==> src/rtl/branch_resolve_pkg.sv <==
// Shared definitions for the branch resolution unit: opcodes, FSM encoding,
// prediction-queue entry layout and default sizing.
package branch_resolve_pkg;

    localparam logic [5:0] OP_BAL = 6'b000001;
    localparam logic [3:0] OP_BS  = 4'b0001;

    localparam int DEPTH_DEF     = 4;
    localparam int FLUSH_CYC_DEF = 2;

    typedef enum logic {
        ST_IDLE = 1'b0,
        ST_HOLD = 1'b1
    } state_t;

    typedef struct packed {
        logic [31:0] pc;
        logic        predict;
    } pred_entry_t;

    function automatic logic is_branch(input logic [31:0] instr);
        return (instr[31:26] == OP_BAL) || (instr[31:28] == OP_BS);
    endfunction

endpackage

==> src/rtl/pred_fifo.sv <==
// In-flight prediction queue. Clear wins over push/pop; a push into a full
// queue is only accepted when a pop frees the head slot in the same cycle.
module pred_fifo
    import branch_resolve_pkg::*;
#(
    parameter int DEPTH = DEPTH_DEF
) (
    input  logic        clk,
    input  logic        rst_n,
    input  logic        i_push,
    input  logic        i_pop,
    input  logic        i_clear,
    input  pred_entry_t i_wdata,
    output pred_entry_t o_head,
    output logic        o_full,
    output logic        o_empty
);

    localparam int AW = $clog2(DEPTH);
    localparam int CW = AW + 1;
    localparam logic [CW-1:0] FULL_CNT = CW'(DEPTH);

    logic [AW-1:0] r_wr_ptr;
    logic [AW-1:0] r_rd_ptr;
    logic [CW-1:0] r_count;
    pred_entry_t   r_mem [DEPTH];

    logic w_do_push;
    logic w_do_pop;

    assign o_full    = (r_count == FULL_CNT);
    assign o_empty   = (r_count == '0);
    assign w_do_pop  = i_pop && !o_empty;
    assign w_do_push = i_push && (!o_full || w_do_pop);
    assign o_head    = r_mem[r_rd_ptr];

    // DEPTH is a power of two, so pointer overflow gives the modulo wrap.
    always_ff @(posedge clk or negedge rst_n) begin
        if (!rst_n) begin
            r_wr_ptr <= '0;
            r_rd_ptr <= '0;
            r_count  <= '0;
        end else if (i_clear) begin
            r_wr_ptr <= '0;
            r_rd_ptr <= '0;
            r_count  <= '0;
        end else begin
            if (w_do_push) r_wr_ptr <= r_wr_ptr + 1'b1;
            if (w_do_pop)  r_rd_ptr <= r_rd_ptr + 1'b1;
            case ({w_do_push, w_do_pop})
                2'b10:   r_count <= r_count + 1'b1;
                2'b01:   r_count <= r_count - 1'b1;
                default: r_count <= r_count;
            endcase
        end
    end

    always_ff @(posedge clk) begin
        if (w_do_push && !i_clear) r_mem[r_wr_ptr] <= i_wdata;
    end

endmodule

==> src/rtl/branch_resolve.sv <==
// Branch resolution: queues fetch-time predictions, compares them against
// execute-stage outcomes, drives predictor updates and mispredict flushes.
module branch_resolve
    import branch_resolve_pkg::*;
#(
    parameter int DEPTH     = DEPTH_DEF,
    parameter int FLUSH_CYC = FLUSH_CYC_DEF
) (
    input  logic        clk,
    input  logic        rst_n,
    input  logic [31:0] Iadd,
    input  logic [31:0] Idata,
    input  logic        predict,
    input  logic        if_id_write,
    input  logic        ex_valid,
    input  logic [31:0] ex_pc,
    input  logic        ex_taken,
    input  logic [31:0] ex_target,
    output logic        result,
    output logic [31:0] Badd,
    output logic        upd_valid,
    output logic        flush,
    output logic [31:0] redirect_pc,
    output logic [31:0] correct_cnt,
    output logic [31:0] branch_cnt,
    output logic [31:0] mispred_cnt,
    output logic        overflow
);

    localparam logic [2:0] HOLD_LOAD = 3'(FLUSH_CYC - 1);

    state_t      r_state;
    state_t      w_state_nxt;
    logic [2:0]  r_hold_cnt;

    logic        w_idle;
    logic        w_enq_req;
    logic        w_resolve;
    logic        w_push;
    logic        w_pop;
    logic        w_drop;
    logic        w_mispred;
    logic        w_full;
    logic        w_empty;
    pred_entry_t w_head;
    pred_entry_t w_wdata;
    logic [31:0] w_head_pc;
    logic        w_head_pred;

    logic        r_result;
    logic [31:0] r_badd;
    logic        r_upd_valid;
    logic        r_flush;
    logic [31:0] r_redirect_pc;
    logic [31:0] r_correct_cnt;
    logic [31:0] r_branch_cnt;
    logic [31:0] r_mispred_cnt;
    logic        r_overflow;

    always_ff @(posedge clk or negedge rst_n) begin
        if (!rst_n) r_state <= ST_IDLE;
        else        r_state <= w_state_nxt;
    end

    always_comb begin
        w_state_nxt = r_state;
        case (r_state)
            ST_IDLE: if (w_mispred)         w_state_nxt = ST_HOLD;
            ST_HOLD: if (r_hold_cnt == '0)  w_state_nxt = ST_IDLE;
            default:                        w_state_nxt = ST_IDLE;
        endcase
    end

    always_comb begin
        w_idle    = (r_state == ST_IDLE);
        w_enq_req = w_idle && if_id_write && is_branch(Idata);
        w_resolve = w_idle && ex_valid;
    end

    always_ff @(posedge clk or negedge rst_n) begin
        if (!rst_n)                          r_hold_cnt <= '0;
        else if (w_idle && w_mispred)        r_hold_cnt <= HOLD_LOAD;
        else if (!w_idle && r_hold_cnt != 0) r_hold_cnt <= r_hold_cnt - 1'b1;
    end

    // An empty queue stands in as a not-taken prediction for ex_pc.
    assign w_head_pc   = w_empty ? ex_pc : w_head.pc;
    assign w_head_pred = w_empty ? 1'b0  : w_head.predict;
    assign w_mispred   = w_resolve && ((w_head_pc != ex_pc) || (w_head_pred != ex_taken));

    assign w_pop   = w_resolve && !w_empty;
    assign w_push  = w_enq_req && (!w_full || w_pop);
    assign w_drop  = w_enq_req && w_full && !w_pop;
    assign w_wdata = '{pc: Iadd, predict: predict};

    pred_fifo #(.DEPTH(DEPTH)) u_fifo (
        .clk     (clk),
        .rst_n   (rst_n),
        .i_push  (w_push),
        .i_pop   (w_pop),
        .i_clear (w_mispred),
        .i_wdata (w_wdata),
        .o_head  (w_head),
        .o_full  (w_full),
        .o_empty (w_empty)
    );

    always_ff @(posedge clk or negedge rst_n) begin
        if (!rst_n) begin
            r_result      <= 1'b0;
            r_badd        <= '0;
            r_upd_valid   <= 1'b0;
            r_flush       <= 1'b0;
            r_redirect_pc <= '0;
            r_correct_cnt <= '0;
            r_branch_cnt  <= '0;
            r_mispred_cnt <= '0;
            r_overflow    <= 1'b0;
        end else begin
            r_upd_valid <= w_resolve;
            r_flush     <= w_mispred;
            if (w_resolve) begin
                r_badd   <= ex_pc;
                r_result <= ex_taken;
            end
            if (w_mispred) begin
                r_redirect_pc <= ex_taken ? ex_target : ex_pc + 32'd4;
                r_mispred_cnt <= r_mispred_cnt + 32'd1;
            end
            if (w_resolve && !w_mispred) r_correct_cnt <= r_correct_cnt + 32'd1;
            if (w_push)                  r_branch_cnt  <= r_branch_cnt + 32'd1;
            if (w_drop)                  r_overflow    <= 1'b1;
        end
    end

    assign result      = r_result;
    assign Badd        = r_badd;
    assign upd_valid   = r_upd_valid;
    assign flush       = r_flush;
    assign redirect_pc = r_redirect_pc;
    assign correct_cnt = r_correct_cnt;
    assign branch_cnt  = r_branch_cnt;
    assign mispred_cnt = r_mispred_cnt;
    assign overflow    = r_overflow;

endmodule

==> config.mk <==
export PLATFORM = ihp-sg13g2
export DESIGN_NAME = branch_resolve
export DESIGN_NICKNAME = d
export VERILOG_FILES = /design/src/rtl/branch_resolve_pkg.sv /design/src/rtl/pred_fifo.sv /design/src/rtl/branch_resolve.sv
export SDC_FILE = /design/constraint.sdc
export NUM_CORES = 1
export LEC_CHECK = 0
export BUFFER_PORTS_ARGS = -buffer_cell sg13g2_buf_2
export CAP_MARGIN = 20
export CORE_MARGIN = 18
export CORE_UTILIZATION = 55
export CTS_CLUSTER_SIZE = 4
export DETAILED_ROUTE_END_ITERATION = 16
export HOLD_SLACK_MARGIN = 0.15
export PLACE_DENSITY = 0.81
export RECOVER_POWER = 25
export SLEW_MARGIN = 20
export SYNTH_ARGS = -nofsm -noshare
export SYNTH_HDL_FRONTEND = slang
export SYNTH_HIERARCHICAL = 1
export SYNTH_SLANG_ARGS = --single-unit
==> constraint.sdc <==
create_clock -name clk -period 3.7 [get_ports clk]
set_clock_uncertainty 0.15 [all_clocks]
set_input_delay 0.74 -clock clk [delete_from_list [all_inputs] [get_ports clk]]
set_output_delay 0.74 -clock clk [all_outputs]
set_load 0.005 [all_outputs]
==> impl_results.md <==
- Status: complete, but fails checks
- Failing checks: fanout limit
- Avg Inst Size Synth: about 22 um^2
- Fillcell total: 1839
- Hpwl dp: ~45 mm
- 1st-iter DRT viols: 604
- Delay-heaviest family, CP: simple AND/OR/NAND/NOR gates
- CORE AREA: 48720 um^2
- Post-synthesis simple-gate area fraction: 10.67%
- Crit path arrival time: 3.41 ns
- Critical setup path kind: reg2reg
- Via count: 11120
- Worst Path Max Fanout: 8
- Multiplexer share of the synthesized area: 17.43%
- Critical path's slowest cell: mux4_1
- Avg WL per Cell: 34.36 um
- Ys flop type: dfrbpq_1
- Max Slew Vio Count: 0
- Drt first pass iters: 5
- Unique masters post-synth: 34
- Tapcell count: 0
- Die area: 66980 um^2
- CP most frequent cell: nor4_1
- Max VDD drop: 7.069 mV
- Internal power: 10110 uW
- CTS tree: built
- Post-synthesis cell area: 27300 um^2
- #FFs+latches synth: 307
- Critical Path Sink Type: register
- Die X: between 200 and 300 um
- Gr usage total: a little under an eighth
- Slew at the pin closest to its max-slew limit: 0.4895 ns
- RSZ-0062 raised after global routing: no
- Clock root cell: buf_8
- # rows: 58
- Xor-xnor portion of the synthesized cell area: 8.506%
- Detail Route Antenna Nets: 0
- Final Util: 72.23%
- Sw frac: 19.33%
- Deepest clock path buffer count: 3
- Crit path time final: 3.295 ns
- Initial core utilization: 56.04%
- Post-synthesis sequential area ratio: 55.08%
- Leak: 1.181 uW
- I/O Buffers: around 270
- Num CTS Buffers: 94
- Metal2 WL: 32.09 mm
- Placed inst area: 30370 um^2
- Crit share post-route: 89.07%
- Clk sinks: 307
- Final hold violations: 0
- Largest net degree at the start of global routing: 17
- GR Overflow Total: 0
- Share of layout cells above drive strength 1: 21.76%
- Hold WS: about 0.14 ns
- Net switching power: approximately 2400 uW
- Htree depth: 4
- Initial antenna violation count: 0
- Final #Nets: 1901
- Overall Power: 12530 uW
- Synth Instances: between 1000 and 1500
- FMAX: 303.4 MHz
- Final WL: 60.79 mm
- CP bufs+invs: 3
- Worst skew pair latency: 0.39 ns
- Type of the worst min-delay path: reg2reg
- Die Ht: approximately 260 um
- DR WL Metal4: 1.937 mm
- CP startpoint kind: register
- Power per Cell Area: 356.0 nW/um^2
- Compound-Gate Fraction of Synth Area: under 10%
- Antenna cells: 0
- Clock Pin Slew Worst Setup and Hold Paths: 0.02 ns
- Critical path cell sequence: buf_2, mux4_1, xor2_1, nor4_1, and4_1, a21oi_2, o21ai_1, inv_1, nor4_1, and2_1, buf_1, mux2_1
- Final Setup Violations: 0
- Layout area overhead: 28.89%
- Final instance area: 35190 um^2
- Vias/cell: 6.287
- Ys Warns: 4
- # DRC: 0
- I/O pin total: a little under 300
- Max-fanout violation count: 1
- First-pass GRT wire length: 89.02 mm
- Comb pwr share: 13.4%
- Critical path required time: between 3 and 4 ns
- Number of global-route vias before repair: 11600
- Routability cong.: 0.5089
- Routed wl Metal3: 26.75 mm
- Clock power share: around two fifths
- Sequential power share: 45.6%
- Post-route setup TNS: 0 ns
- CP peak stage delay: 0.31 ns
- Worst slew margin: a little over 80%
- Main combinational cell family by area after synthesis: multiplexers
- Total of max-cap violations: 0
cells in the final DEF (no fill, tap or decap), types with 26 or more instances in the layout:
master         count
buf_16            96
mux4_1            33
nand2_1           82
mux2_1           193
xnor2_1           51
nand3_1           32
dlygate4sd3_1     27
nor2_1            26
nor4_1            26
inv_1             43
o21ai_1           45
tiehi            132
buf_2            273
a21oi_1           36
dfrbpq_1         307
buf_1            106
xor2_1           109
nand4_1           41
nor3_1            28
per-stage QoR:
step | cells | setup WS [ns]
4_1_cts | 1769 | 0.3928
3_5_place_dp | 1644 | 0.4141
3_3_place_gp | 1644 | 0.4706
2_1_floorplan | 1359 | 0.9368
6_report | 1769 | 0.4046
5_1_grt | 1769 | 0.1818
tightest hold or removal path, cell delays in order (launching register included):
cell and delay (ns):
dfrbpq_1 0.18, nand2_1 0.04, o21ai_1 0.04
cells in the mapped netlist (all sizes together), types with 28 or more instances:
cell type / instances / area share [%]
dfrbpq: 307 / 55
mux2: 193 / 13
xor2: 109 / 5.8
buf: 98 / 4.4
nand2: 82 / 2.2
xnor2: 51 / 2.7
o21ai: 45 / 1.5
inv: 44 / 0.89
nand4: 41 / 1.6
a21oi: 37 / 1.2
mux4: 33 / 4.6
nand3: 32 / 1.1
nor4: 32 / 1.5
nor3: 28 / 0.93
final cells by class:
type | instances | area [um^2] | share of cell area (%)
Clock buffer | 97 | 4378 | 12.44
Clock inverter | 1 | 5.443 | 0.01547
Inverter | 44 | 243.1 | 0.6909
Multi-Input combinational cell | 778 | 10810 | 30.73
Sequential cell | 307 | 15040 | 42.74
Tie cell | 132 | 958.0 | 2.722
Timing Repair Buffer | 410 | 3754 | 10.67
worst paths after layout:
| check | start | end | slack (ns) | depth (start not counted) |
|---|---|---|---|---|
| hold reg to reg | Badd[8] | Badd[8] | 0.14 | 2 |
| min in group asynchronous | rst_n | branch_cnt[21] | 0.55 | 1 |
| setup / recovery | u_fifo/r_rd_ptr[0] | u_fifo/r_mem[0][23] | 0.40 | 12 |
| max in group asynchronous | rst_n | u_fifo/r_rd_ptr[0] | 2.01 | 4 |
| setup reg to reg | u_fifo/r_rd_ptr[0] | u_fifo/r_mem[0][23] | 0.40 | 12 |
| hold / removal | Badd[8] | Badd[8] | 0.14 | 2 |
per-layer routing:
metal	share of wire, %	track usage [%]
Metal2	53	29.03
Metal3	44	18.24
Metal4	3.2	0.2456
Metal5	0.0099	0
what timing repair did:
item,in CTS,in global routing
gates resized for setup,0,0
hold buffers,27,0
endpoints found under the hold margin,27,0
setup buffers,0,0
logic make-up (layout without fill, tap and decap cells):
group,count (synthesis),in the layout
multiplexers,226,226
XOR/XNOR,160,160
AND/OR/NAND/NOR,305,305
buffers and inverters,142,552
other,1,132
AO/OA/AOI/OAI,87,87
flip-flops,307,307
power by group through the flow:
stage	Combinational (uW)	Clock (uW)	Sequential, uW
floorplan	996	0	5630
global placement	1570	0	5700
detailed placement	1620	0	5720
CTS	1670	5140	5700
global route	1790	5290	5760
finish	1670	5140	5710
flip-flops by register name, summed over array words and instances, names as in the netlist, 2 cells and up:
register and flops:
mispred_cnt 32, branch_cnt 32, u_fifo/r_wr_ptr 2, r_hold_cnt 3, correct_cnt 32, u_fifo/r_rd_ptr 2, u_fifo/r_mem 132, u_fifo/r_count 3
redirect_pc 32, Badd 32
No activity file was read; power rests on OpenSTA's default activity.
